<file path="src/rtl/mips_control_fsm.sv">
// Multi-cycle MIPS control unit: sequences FETCH..writeback per opcode and drives datapath controls.
// Latency: R-type/addi/sw 4 cycles, lw 5, beq/j 3, plus one cycle per memory wait; outputs are Moore
//          (except ir_write/pc_write in FETCH, which follow mem_ready). Backpressure: memory states hold
//          until mem_ready, and fall into a sticky ERROR after MEM_TIMEOUT consecutive stalled cycles.
//
// Ports:
//   clk, rst (async, active-high)     - clock and reset; reset forces FETCH and clears counters at once
//   opcode[5:0]                       - instruction bits [31:26] from the instruction register
//   mem_ready                         - memory access completes in the cycle it is high
//   zero                              - ALU zero flag; the datapath gates the branch with pc_write_cond
//   signal_*                          - datapath write enables, mux selects and ALU op
//   state[3:0], error, instr_count    - current state, sticky fault, retired instruction count
module mips_control_fsm #(
    parameter int MEM_TIMEOUT = 15
) (
    input  logic        clk,
    input  logic        rst,
    input  logic [5:0]  opcode,
    input  logic        mem_ready,
    input  logic        zero,
    output logic        signal_pc_write,
    output logic        signal_pc_write_cond,
    output logic        signal_ir_write,
    output logic        signal_mem_read,
    output logic        signal_mem_write,
    output logic        signal_i_or_d,
    output logic        signal_mem_to_reg,
    output logic        signal_reg_dst,
    output logic        signal_reg_write,
    output logic        signal_alu_src_a,
    output logic [1:0]  signal_alu_src_b,
    output logic [1:0]  signal_alu_op,
    output logic [1:0]  signal_pc_source,
    output logic [3:0]  state,
    output logic        error,
    output logic [31:0] instr_count
);

    typedef enum logic [3:0] {
        S_FETCH     = 4'd0,
        S_DECODE    = 4'd1,
        S_MEM_ADDR  = 4'd2,
        S_MEM_READ  = 4'd3,
        S_MEM_WB    = 4'd4,
        S_MEM_WRITE = 4'd5,
        S_EXECUTE   = 4'd6,
        S_ALU_WB    = 4'd7,
        S_BRANCH    = 4'd8,
        S_JUMP      = 4'd9,
        S_ADDI_EXEC = 4'd10,
        S_ADDI_WB   = 4'd11,
        S_ERROR     = 4'd15
    } state_e;

    localparam logic [5:0] OP_RTYPE = 6'h00;
    localparam logic [5:0] OP_J     = 6'h02;
    localparam logic [5:0] OP_BEQ   = 6'h04;
    localparam logic [5:0] OP_ADDI  = 6'h08;
    localparam logic [5:0] OP_LW    = 6'h23;
    localparam logic [5:0] OP_SW    = 6'h2B;

    // The counter only needs to reach MEM_TIMEOUT-1: the stalled cycle that would
    // make it MEM_TIMEOUT is the one that jumps to ERROR instead.
    localparam int              WAIT_W   = (MEM_TIMEOUT < 2) ? 1 : $clog2(MEM_TIMEOUT);
    localparam logic [WAIT_W-1:0] WAIT_MAX = WAIT_W'(MEM_TIMEOUT - 1);

    state_e              state_q, state_d;
    logic [WAIT_W-1:0]   wait_q, wait_d;
    logic [31:0]         instr_count_q, instr_count_d;

    logic wait_expired;
    logic mem_state;
    logic retire;

    // The branch decision is made by the datapath from zero and pc_write_cond.
    logic unused_zero;
    assign unused_zero = zero;

    assign wait_expired = (wait_q == WAIT_MAX);
    assign mem_state    = (state_q == S_FETCH) || (state_q == S_MEM_READ) ||
                          (state_q == S_MEM_WRITE);

    always_ff @(posedge clk or posedge rst) begin
        if (rst) begin
            state_q       <= S_FETCH;
            wait_q        <= '0;
            instr_count_q <= '0;
        end else begin
            state_q       <= state_d;
            wait_q        <= wait_d;
            instr_count_q <= instr_count_d;
        end
    end

    // Next-state logic
    always_comb begin
        state_d = state_q;
        case (state_q)
            S_FETCH: begin
                if (mem_ready)         state_d = S_DECODE;
                else if (wait_expired) state_d = S_ERROR;
            end
            S_DECODE: begin
                case (opcode)
                    OP_LW, OP_SW: state_d = S_MEM_ADDR;
                    OP_RTYPE:     state_d = S_EXECUTE;
                    OP_BEQ:       state_d = S_BRANCH;
                    OP_J:         state_d = S_JUMP;
                    OP_ADDI:      state_d = S_ADDI_EXEC;
                    default:      state_d = S_ERROR;
                endcase
            end
            S_MEM_ADDR: begin
                if (opcode == OP_LW)      state_d = S_MEM_READ;
                else if (opcode == OP_SW) state_d = S_MEM_WRITE;
                else                      state_d = S_ERROR;
            end
            S_MEM_READ: begin
                if (mem_ready)         state_d = S_MEM_WB;
                else if (wait_expired) state_d = S_ERROR;
            end
            S_MEM_WB:    state_d = S_FETCH;
            S_MEM_WRITE: begin
                if (mem_ready)         state_d = S_FETCH;
                else if (wait_expired) state_d = S_ERROR;
            end
            S_EXECUTE:   state_d = S_ALU_WB;
            S_ALU_WB:    state_d = S_FETCH;
            S_BRANCH:    state_d = S_FETCH;
            S_JUMP:      state_d = S_FETCH;
            S_ADDI_EXEC: state_d = S_ADDI_WB;
            S_ADDI_WB:   state_d = S_FETCH;
            S_ERROR:     state_d = S_ERROR;
            default:     state_d = S_ERROR;
        endcase
    end

    // A memory state only re-enters itself while stalled, so "staying put" is the
    // increment condition and any state change is an entry that clears the count.
    always_comb begin
        wait_d = '0;
        if (mem_state && (state_d == state_q)) begin
            wait_d = wait_q + WAIT_W'(1);
        end
    end

    // Retire on the return to FETCH from any final state of an instruction.
    always_comb begin
        retire = 1'b0;
        if (state_d == S_FETCH) begin
            case (state_q)
                S_MEM_WB, S_MEM_WRITE, S_ALU_WB,
                S_BRANCH, S_JUMP, S_ADDI_WB: retire = 1'b1;
                default:                     retire = 1'b0;
            endcase
        end
        instr_count_d = retire ? instr_count_q + 32'd1 : instr_count_q;
    end

    // Control outputs: decoded from state_q only, so reset drops them immediately.
    always_comb begin
        signal_pc_write      = 1'b0;
        signal_pc_write_cond = 1'b0;
        signal_ir_write      = 1'b0;
        signal_mem_read      = 1'b0;
        signal_mem_write     = 1'b0;
        signal_i_or_d        = 1'b0;
        signal_mem_to_reg    = 1'b0;
        signal_reg_dst       = 1'b0;
        signal_reg_write     = 1'b0;
        signal_alu_src_a     = 1'b0;
        signal_alu_src_b     = 2'b00;
        signal_alu_op        = 2'b00;
        signal_pc_source     = 2'b00;
        case (state_q)
            S_FETCH: begin
                signal_mem_read  = 1'b1;
                signal_alu_src_b = 2'b01;
                signal_ir_write  = mem_ready;
                signal_pc_write  = mem_ready;
            end
            S_DECODE: begin
                signal_alu_src_b = 2'b11;
            end
            S_MEM_ADDR, S_ADDI_EXEC: begin
                signal_alu_src_a = 1'b1;
                signal_alu_src_b = 2'b10;
            end
            S_MEM_READ: begin
                signal_mem_read = 1'b1;
                signal_i_or_d   = 1'b1;
            end
            S_MEM_WB: begin
                signal_reg_write  = 1'b1;
                signal_mem_to_reg = 1'b1;
            end
            S_MEM_WRITE: begin
                signal_mem_write = 1'b1;
                signal_i_or_d    = 1'b1;
            end
            S_EXECUTE: begin
                signal_alu_src_a = 1'b1;
                signal_alu_op    = 2'b10;
            end
            S_ALU_WB: begin
                signal_reg_write = 1'b1;
                signal_reg_dst   = 1'b1;
            end
            S_BRANCH: begin
                signal_alu_src_a     = 1'b1;
                signal_alu_op        = 2'b01;
                signal_pc_source     = 2'b01;
                signal_pc_write_cond = 1'b1;
            end
            S_JUMP: begin
                signal_pc_write  = 1'b1;
                signal_pc_source = 2'b10;
            end
            S_ADDI_WB: begin
                signal_reg_write = 1'b1;
            end
            default: ;
        endcase
    end

    assign state       = state_q;
    assign error       = (state_q == S_ERROR);
    assign instr_count = instr_count_q;

endmodule

</file>
<file path="config.mk">
export PLATFORM = ihp-sg13g2
export DESIGN_NAME = mips_control_fsm
export DESIGN_NICKNAME = d
export VERILOG_FILES = /design/src/rtl/mips_control_fsm.sv
export SDC_FILE = /design/constraint.sdc
export NUM_CORES = 1
export LEC_CHECK = 0
export ABC_AREA = 1
export BUFFER_PORTS_ARGS = -buffer_cell sg13g2_buf_4
export CELL_PAD_IN_SITES_DETAIL_PLACEMENT = 0
export CELL_PAD_IN_SITES_GLOBAL_PLACEMENT = 2
export CORE_MARGIN = 24
export CORE_UTILIZATION = 33
export CTS_BUF_LIST = sg13g2_buf_8 sg13g2_buf_16
export CTS_CLUSTER_SIZE = 4
export DETAILED_ROUTE_END_ITERATION = 8
export HOLD_SLACK_MARGIN = 0.15
export PLACE_DENSITY = 0.82
export SYNTH_ARGS = -nofsm -noshare
export SYNTH_HDL_FRONTEND = slang
export SYNTH_SLANG_ARGS = --single-unit
</file>
<file path="constraint.sdc">
create_clock -name clk -period 2.59 [get_ports clk]
set_input_delay 0.3885 -clock clk [delete_from_list [all_inputs] [get_ports clk]]
set_output_delay 0.3885 -clock clk [all_outputs]
set_load 0.005 [all_outputs]
</file>
[After elaboration in Yosys (flattened, before gate mapping)]
Index checks and enable logic that the tools add are counted.
W data, S select, Z words.
Word-level totals
  memories: 0
  latch bits: 0
  word-level logic and storage cells: 62
  RAM bits: 0
  memory bits (read-only): 0
  bits of input ports: 10
  flip-flop bits (word level): 40
  output and inout bits: 53
Cells by class
  $add $sub $neg: 2
  shifts and indexed selects: 0
  multipliers: 0
  mux-type cells: 24
  reductions and logical operators: 14
  div/mod/pow operators: 0
  bitwise operators: 0
  equality and inequality tests: 19
  $lt $le $gt $ge: 0
Operator list (number)
  $add A32 B1 Y32 const B: 1
  $pmux W4 S8: 1
  $mux W4: 7
  $eq A4 B4 Y1 const B: 6
  $pmux W4 S5: 1
  $eq A4 B3 Y1 const B: 4
  $eq A6 B6 Y1 const B: 2
  $mux W1: 11
  $eq A4 B2 Y1 const B: 2
  $logic_not A4 Y1: 2
  $pmux W2 S2: 2
  $reduce_or A2 Y1: 4
  $eq A6 B2 Y1 const B: 1
  $eq A6 B3 Y1 const B: 1
  $eq A6 B4 Y1 const B: 1
  $logic_not A6 Y1: 1
  $pmux W2 S3: 1
  $reduce_or A6 Y1: 1
  $reduce_or A5 Y1: 1
  $add A4 B1 Y4 const B: 1
  $eq A4 B1 Y1 const B: 1
  $eq A4 B4 Y1: 1
  $reduce_or A4 Y1: 1
  $reduce_or A3 Y1: 1
  other kinds (3): 4

[Depth between registers and ports, before layout]
Gate-level depths: netlist of the first run.
  word-level depth: 7
  mapped depth: 17
  mapped depth without buffers: 17

[Worst setup path after synthesis of the first run]
Ideal clock, no wire load.
  path type: in2reg
  from: in opcode[4]
  to: reg instr_count_q[30], in the netlist instr_count[30]
  arrival time: 1.868 ns
  required time: 2.472 ns
  buffers on the path: 0
  cell stages on the path: 15
  setup time: 0.118 ns
  slack: 0.604 ns
  cells stage by stage: nor2_1 > nand3_1 > nor2_1 > nor2_1 > nand3_1 > nand2_1 > nand2_1 > nand3_1 > nor2_1 > nand3_1 > nor3_2 > nand4_1 > nor3_2 > nand3_1 > nor2b_1
On the way
  cells in the longest elaborated chain, start to end: 6
  elaborated cells on any way between the ends: 13
  classes of those cells: eq/ne: 5; mux: 5; reduce/logical: 3
RTL lines
  start, declared: line 18  | input logic [5:0] opcode,
  $eq A6 B6 Y1 (on tied branches): line 104, 114, 115
  $reduce_or A2 Y1 / $mux W4 (equally long branches): line 104, 115
  $pmux W4 S5 / $mux W4 (equally long branches): line 104, 114
  $pmux W4 S8 *: line 98  | case (state_q)
  $logic_not A4 Y1 *: line 150  | if (state_d == S_FETCH) begin
  $mux W1 *: line 150
  end signal, assigned: line 91  | instr_count_q <= instr_count_d;
  end, declared: line 69  | logic [31:0] instr_count_q, instr_count_d;
Every way passes the cells marked *; elsewhere a longest branch is shown, timed or not.
A chain may end at the register's enable or synchronous reset.

[Final worst setup path of the first run]
  from: reg instr_count_q[0], in the netlist instr_count[0]
  to: reg instr_count_q[31], in the netlist instr_count[31]
On the way
  cells in the longest elaborated chain, start to end: 1
RTL lines
  $add A32 B1 Y32: line 157  | instr_count_d = retire ? instr_count_q + 32'd1 : instr_count_q;
No other way between the ends.

==> results by group, run 1 <==
Detailed routing
  • Antenna-violating nets left: 0
  • # DRC: 0
  • Metal4 routed WL: slightly above 60 um
  • DRT Metal2 WL: around 4 mm
  • Routed Metal3 length: around 3.4 mm
  • Post-DR wirelength/cell: about 23 um
  • WL final: between 7 and 8 mm
  • Via Count: approximately 1700
  • DRT Pass-1 Iters: 4
  • Via density: about 5.2
  • Initial DRC Count: 54

Worst setup path
  • Slowest CP cell: dfrbpq_1
  • Startpoint types: flip-flop
  • CP most frequent cell: nor3_2
  • Setup crit end kind: flip-flop
  • Worst-path maximum fanout: 5
  • Worst EP arrival: approximately 2400 ps
  • Crit path max-delay family: simple AND/OR/NAND/NOR gates
  • Required @ worst endpoint: 2640 ps
  • Worst-path cell chain: nand2_2 -> nor2_2 -> nand4_1 -> nor3_2 -> nand4_1 -> nor3_2 -> nand3_1 -> nor3_2 -> nand4_1 -> nor3_2 -> nand3_1 -> nand2_1 -> nand2_1
  • WS Path Type: reg -> reg
  • Worst path bufs/invs: 0
  • CP peak stage delay: 230 ps

CTS
  • Clock Sinks: 40
  • Clock slew at reported path FFs: roughly 30 ps
  • CTS tree: built
  • Max clock buf depth: 2
  • Skew-Pair Late Insertion Delay: about 170 ps
  • Root Buffer Master: buf_8
  • Post-CTS Setup Repair Bufs: 0
  • Post-CTS sizing: 0
  • TritonCTS buffer count: 9
  • H-tree levels: 3
  • CTS Hold Bufs: 0

Layout
  • Multi-input logic area: 0.001606 mm2
  • Area growth syn-to-layout: 29.45%
  • Share of layout cells above drive strength 1: between 20% and 30%
  • Storage cell area: 0.001960 mm2
  • Utilization after layout: around 45%
  • Fillers: around 700
  • Final net count: 340
  • Diodes inserted: 0

Timing
  • Max Freq: about 0.43 GHz
  • Unrepaired setup endpoints after global routing: no
  • Final Cycle Share: about nine tenths
  • Max-fanout violation count: 0
  • Setup tns final: 0 ps
  • Relative max-transition margin: 87.53%
  • Setup violators final: 0
  • Clk_skew: about 1.8 ps
  • Slew Limit Fails: 0
  • Final hold violations: 0
  • Minimum clock period: about 2300 ps
  • Worst-Margin Slew: between 300 and 400 ps

Floorplanning
  • IO Pins: 63
  • Tapcells: 0
  • Row count: 27
  • Chip width: roughly 160 um
  • Die footprint: 0.02424 mm2
  • Die Ht: 155.7 um
  • Initial cell density of the core: between 30% and 40%
  • Core area: between 0.01 and 0.015 mm2

Power and ir drop
  • Leak pwr: 401.5 nW
  • Power per standard cell area: a little over 400 mW/mm2
  • VDD IR max: 2908 uV

Flow run
  • Max cap viols: 0

Logic synthesis
  • Top cell type's share of synthesized area: 51.21%
  • Post-Syn Instances: around 250
  • Netlist cell types: 23
  • Sequential share of the synthesized area: between 50% and 60%
  • Predominant post-synthesis flop cell: dfrbpq_1
  • Post-synth net total: ~260
  • Synth top area cells: dfrbpq_1, nor2_1, xnor2_1
  • Cell taking the most area after synthesis: dfrbpq_1
  • Mapped Area: between 0.003 and 0.004 mm2
  • Synth Area per Inst: between 15 and 20 um2
  • Most common cell in the netlist: inv_1
  • Synthesized flop and latch total: 40
  • Synth Warn #: 1
  • Most frequent cells after synthesis: inv_1, nor2_1, dfrbpq_1, nand2_1, xnor2_1

Global route
  • GRT Util Overall: under 10%
  • Initial antenna violation count: 0
  • Largest net degree at the start of global routing: 9
  • Vias in the first global route: 1841
  • GR Overflow Total: 0
  • First-pass GRT wire length: between 10 and 15 mm

Outcome
  • Status: finished clean

Placed design
  • Dpl hpwl: 6.300 mm
  • Number of port buffers: between 60 and 70
  • Routability cong.: approximately 0.53

Min path
  • Worst min-delay path category: reg -> reg
## layout make-up
class,count,share of cell area [%]
Sequential cell,40,39.56
Multi-Input combinational cell,167,32.42
Inverter,44,4.835
Clock buffer,9,4.286
Timing Repair Buffer,68,18.90
## cells by family (layout without fill, tap and decap cells)
logic type	after synthesis	in the layout	synth area share, %
buf+inv	47	121	6.828
simple gates	120	120	26.41
compound gates	19	19	4.930
flops	40	40	51.21
xor+xnor	28	28	10.62
## worst paths after layout
path | startpoint | endpoint | cells past startpoint | slack, ps
setup / recovery | instr_count[0] | instr_count[31] | 13 | 260
hold / removal | wait_q[0] | wait_q[0] | 1 | 280
setup reg to reg | instr_count[0] | instr_count[31] | 13 | 260
hold reg to reg | wait_q[0] | wait_q[0] | 1 | 280
max in group asynchronous | rst | instr_count[4] | 4 | 1540
min in group asynchronous | rst | instr_count[16] | 2 | 540
## registers in the layout, indices dropped and copies added (netlist names)
| name | count |
|---|---|
| state | 4 |
| instr_count | 32 |
| wait_q | 4 |
## where the power goes
part           internal (W)  switching, W  total, W
logic              0.000295      0.000301  0.000596
registers          0.000944     0.0000666   0.00101
clock network      0.000255      0.000150  0.000405
## through the flow
step / setup WS, ps / power, W / hold slack, ps / area, um2 / cells
after floorplan: 604.1 / 0.001306 / 258.4 / 3827 / 254
after global placement: 210.2 / 0.001632 / 279.9 / 4741 / 319
after detailed placement: 158.9 / 0.001629 / 277.2 / 4741 / 319
after CTS: 233.3 / 0.002039 / 287.2 / 4953 / 328
after global routing: 14.61 / 0.002136 / 301.8 / 4953 / 328
final: 264.1 / 0.002011 / 283.7 / 4953 / 328
## layer usage
metal	global-route usage (%)	up-vias	part of all wire [%]
Metal5	0	-	0
Metal2	10.80	711	54
Metal1	-	980	-
Metal4	0	0	0.82
Metal3	7.287	8	46
## layout by cell type, fill, tap and decap left out
cell type | synthesis | routed
buf_4 | 0 | 61
inv_1 | 44 | 44
nor2_1 | 43 | 43
dfrbpq_1 | 40 | 40
nand2_1 | 28 | 28
xnor2_1 | 20 | 20
nor3_1 | 12 | 12
nand3_1 | 11 | 11
buf_8 | 0 | 9
a21oi_1 | 8 | 8
xor2_1 | 8 | 8
o21ai_1 | 7 | 7
buf_1 | 3 | 7
nor2b_1 | 6 | 6
nand4_1 | 6 | 6
nand2b_1 | 4 | 4
nor3_2 | 4 | 4
nand2_2 | 2 | 2
a221oi_1 | 2 | 2
nor4_1 | 1 | 1
nor2_2 | 1 | 1
and3_1 | 1 | 1
a22oi_1 | 1 | 1
a21o_1 | 1 | 1
or2_1 | 1 | 1
Power figures use the tool's default switching activity.
==> inputs of run 2 (changes only) <==
RECOVER_POWER = 100   (was unset)
==> results by group, run 2 (synthesis gave the netlist of run 1 again) <==
Detailed routing
  • Post-DR wirelength/cell: 22.86 um (was 22.71 um)
  • DRT Pass-1 Iters: 4 (unchanged)
  • # DRC: 0 (unchanged)
  • Antenna-violating nets left: 0 (unchanged)
  • Via density: 5.320 (was 5.180)
  • Metal4 routed WL: 87 um (was 61 um)
  • Initial DRC Count: 74 (was 54)
  • DRT Metal2 WL: 3.982 mm (was 3.991 mm)
  • WL final: 7.499 mm (was 7.450 mm)
  • Via Count: 1745 (was 1699)
  • Routed Metal3 length: 3.429 mm (was 3.398 mm)

Min path
  • Worst Hold Launch: instr_count[6] (was wait_q[0])
  • Cell depth of the worst hold path: 1 (unchanged)
  • Worst min-delay path category: reg -> reg (unchanged)
  • Hold EP: instr_count[6] (was wait_q[0])

CTS
  • Skew-Pair Late Insertion Delay: 170 ps (about the same)
  • Clock slew at reported path FFs: 30 ps (about the same)
  • Post-CTS Setup Repair Bufs: 0 (unchanged)
  • Clock Sinks: 40 (unchanged)
  • Post-CTS sizing: 0 (unchanged)
  • Max clock buf depth: 2 (unchanged)
  • Root Buffer Master: buf_8 (unchanged)
  • CTS tree: built (unchanged)
  • TritonCTS buffer count: 9 (unchanged)
  • H-tree levels: 3 (unchanged)
  • CTS Hold Bufs: 0 (unchanged)

Layout
  • Non-filler cells, final: 328 (unchanged)
  • Most common cell after layout, fill and taps aside: dlygate4sd2_1 (was buf_4)
  • Share of layout cells above drive strength 1: 7.012% (was 23.48%)
  • Area growth syn-to-layout: 29.26% (was 29.45%)
  • Diodes inserted: 0 (unchanged)
  • Final net count: 340 (unchanged)
  • Flip-flop count of the largest register after layout: 32 (unchanged)
  • Fillers: 703 (was 702)
  • Most frequent cells in the layout: dlygate4sd2_1, inv_1, nor2_1 (was buf_4, inv_1, nor2_1)

Floorplanning
  • Chip width: 155.7 um (unchanged)
  • Initial cell density of the core: 34.87% (unchanged)
  • Row count: 27 (unchanged)
  • IO Pins: 63 (unchanged)
  • Tapcells: 0 (unchanged)
  • Die footprint: 0.02424 mm2 (unchanged)
  • Die Ht: 155.7 um (unchanged)
  • Core area: 0.01097 mm2 (unchanged)

Worst setup path
  • Setup crit end kind: flip-flop (unchanged)
  • Reg2Reg Depth: 13 (unchanged)
  • CP peak stage delay: 230 ps (about the same)
  • CP most frequent cell: nor3_2 (unchanged)
  • Reg-to-reg endpoint: instr_count[31] (unchanged)
  • Startpoint types: flip-flop (unchanged)
  • Worst EP arrival: 2360 ps (was 2380 ps)
  • Required @ worst endpoint: 2640 ps (about the same)
  • WS Path Type: reg -> reg (unchanged)
  • Crit path max-delay family: simple AND/OR/NAND/NOR gates (unchanged)
  • Slowest CP cell: nand4_1 (was dfrbpq_1)
  • Worst-path cell chain: nand2_2 -> nor2_2 -> nand4_1 -> nor3_2 -> nand4_1 -> nor3_2 -> nand3_1 -> nor3_2 -> nand4_1 -> nor3_2 -> nand3_1 -> nand2_1 -> nand2_1 (unchanged)
  • Reg2reg start: instr_count[0] (unchanged)
  • Worst-path maximum fanout: 5 (unchanged)
  • Worst path bufs/invs: 0 (unchanged)
  • R2R setup slack: 280 ps (was 260 ps)

Global route
  • Initial antenna violation count: 0 (unchanged)
  • GRT Util Overall: 4.426% (unchanged)
  • First-pass GRT wire length: 11.89 mm (unchanged)
  • GR Overflow Total: 0 (unchanged)
  • Vias in the first global route: 1841 (unchanged)
  • Largest net degree at the start of global routing: 9 (unchanged)

Placed design
  • Number of port buffers: 61 (unchanged)
  • Dpl hpwl: 6.300 mm (unchanged)
  • Post-placement cell count: 319 (unchanged)
  • Routability cong.: 0.5338 (unchanged)

Power and ir drop
  • Leak pwr: 392.9 nW (was 401.5 nW)
  • VDD IR max: 2782 uV (was 2908 uV)
  • Power per standard cell area: 397.8 mW/mm2 (was 406.1 mW/mm2)
  • Tot Pwr: 0.001968 W (was 0.002011 W)

Timing
  • Relative max-transition margin: 87.82% (was 87.53%)
  • Final Cycle Share: 89.23% (was 89.80%)
  • Worst-Margin Slew: 305.4 ps (was 312.7 ps)
  • Setup violators final: 0 (unchanged)
  • Max-fanout violation count: 0 (unchanged)
  • Unrepaired setup endpoints after global routing: no (unchanged)
  • Slew Limit Fails: 0 (unchanged)
  • Final hold violations: 0 (unchanged)
  • Max Freq: 0.4327 GHz (was 0.4299 GHz)
  • Clk_skew: 1.710 ps (was 1.828 ps)
  • Setup tns final: 0 ps (unchanged)
  • Minimum clock period: 2311 ps (was 2326 ps)

Outcome
  • Status: finished clean (unchanged)

Flow run
  • Max cap viols: 0 (unchanged)
## run 2: cell count changes in the layout (fill, tap and decap cells not counted), sizes merged
cell and delta:
dlygate4sd2 +53, buf -53
## run 2: how the worst max path moves through the flow
stage	startpoint	end	slack, ps	depth (start not counted)
floorplan	opcode[4]	instr_count[30]	600	15
global placement	opcode[4]	instr_count[31]	210	17
detailed placement	opcode[4]	instr_count[31]	160	17
CTS	instr_count[0]	instr_count[31]	230	13
global route	instr_count[0]	instr_count[31]	20	13
finish	instr_count[0]	instr_count[31]	280	13
## run 2: cell type report
class / count / area (um2) / share of cell area, %
clock buffers: 9 / 212.3 / 4.292
inverters: 44 / 239.5 / 4.842
multi-input cells: 167 / 1606 / 32.47
flip-flops and latches: 40 / 1960 / 39.62
repair buffers: 68 / 929.0 / 18.78
## run 2: power by group
group,internal (W),switching (W),total (W)
clock,0.000255,0.000150,0.000405
sequential,0.000944,0.0000600,0.00100
combinational,0.000266,0.000293,0.000559
total,0.00146,0.000503,0.00197
## run 2: per-layer routing
metal   global-route usage [%]  up-vias  part of all wire [%]
Metal5                       0        -                     0
Metal4                       0        0                   1.2
Metal3                   7.287       13                    46
Metal2                   10.80      752                    53
Metal1                       -      980                     -
## run 2: worst register-to-register path, stage by stage (launching register included)
cell      delay [ps]
dfrbpq_1         220
nand2_2           70
nor2_2            90
nand4_1          180
nor3_2           170
nand4_1          230
nor3_2           170
nand3_1          220
nor3_2           170
nand4_1          230
nor3_2           220
nand3_1          140
nand2_1           50
nand2_1           50
## run 2: through the flow
stage          utilization (%)  worst slack [ps]  hold WS, ps  cell area [um2]
3_3_place_gp             43.20             210.2        279.9             4741
4_1_cts                  45.14             233.3        287.2             4953
3_5_place_dp             43.20             158.9        277.2             4741
6_report                 45.07             278.8        281.6             4946
5_1_grt                  45.07             20.05        301.8             4946
2_1_floorplan                -             604.1        258.4             3827
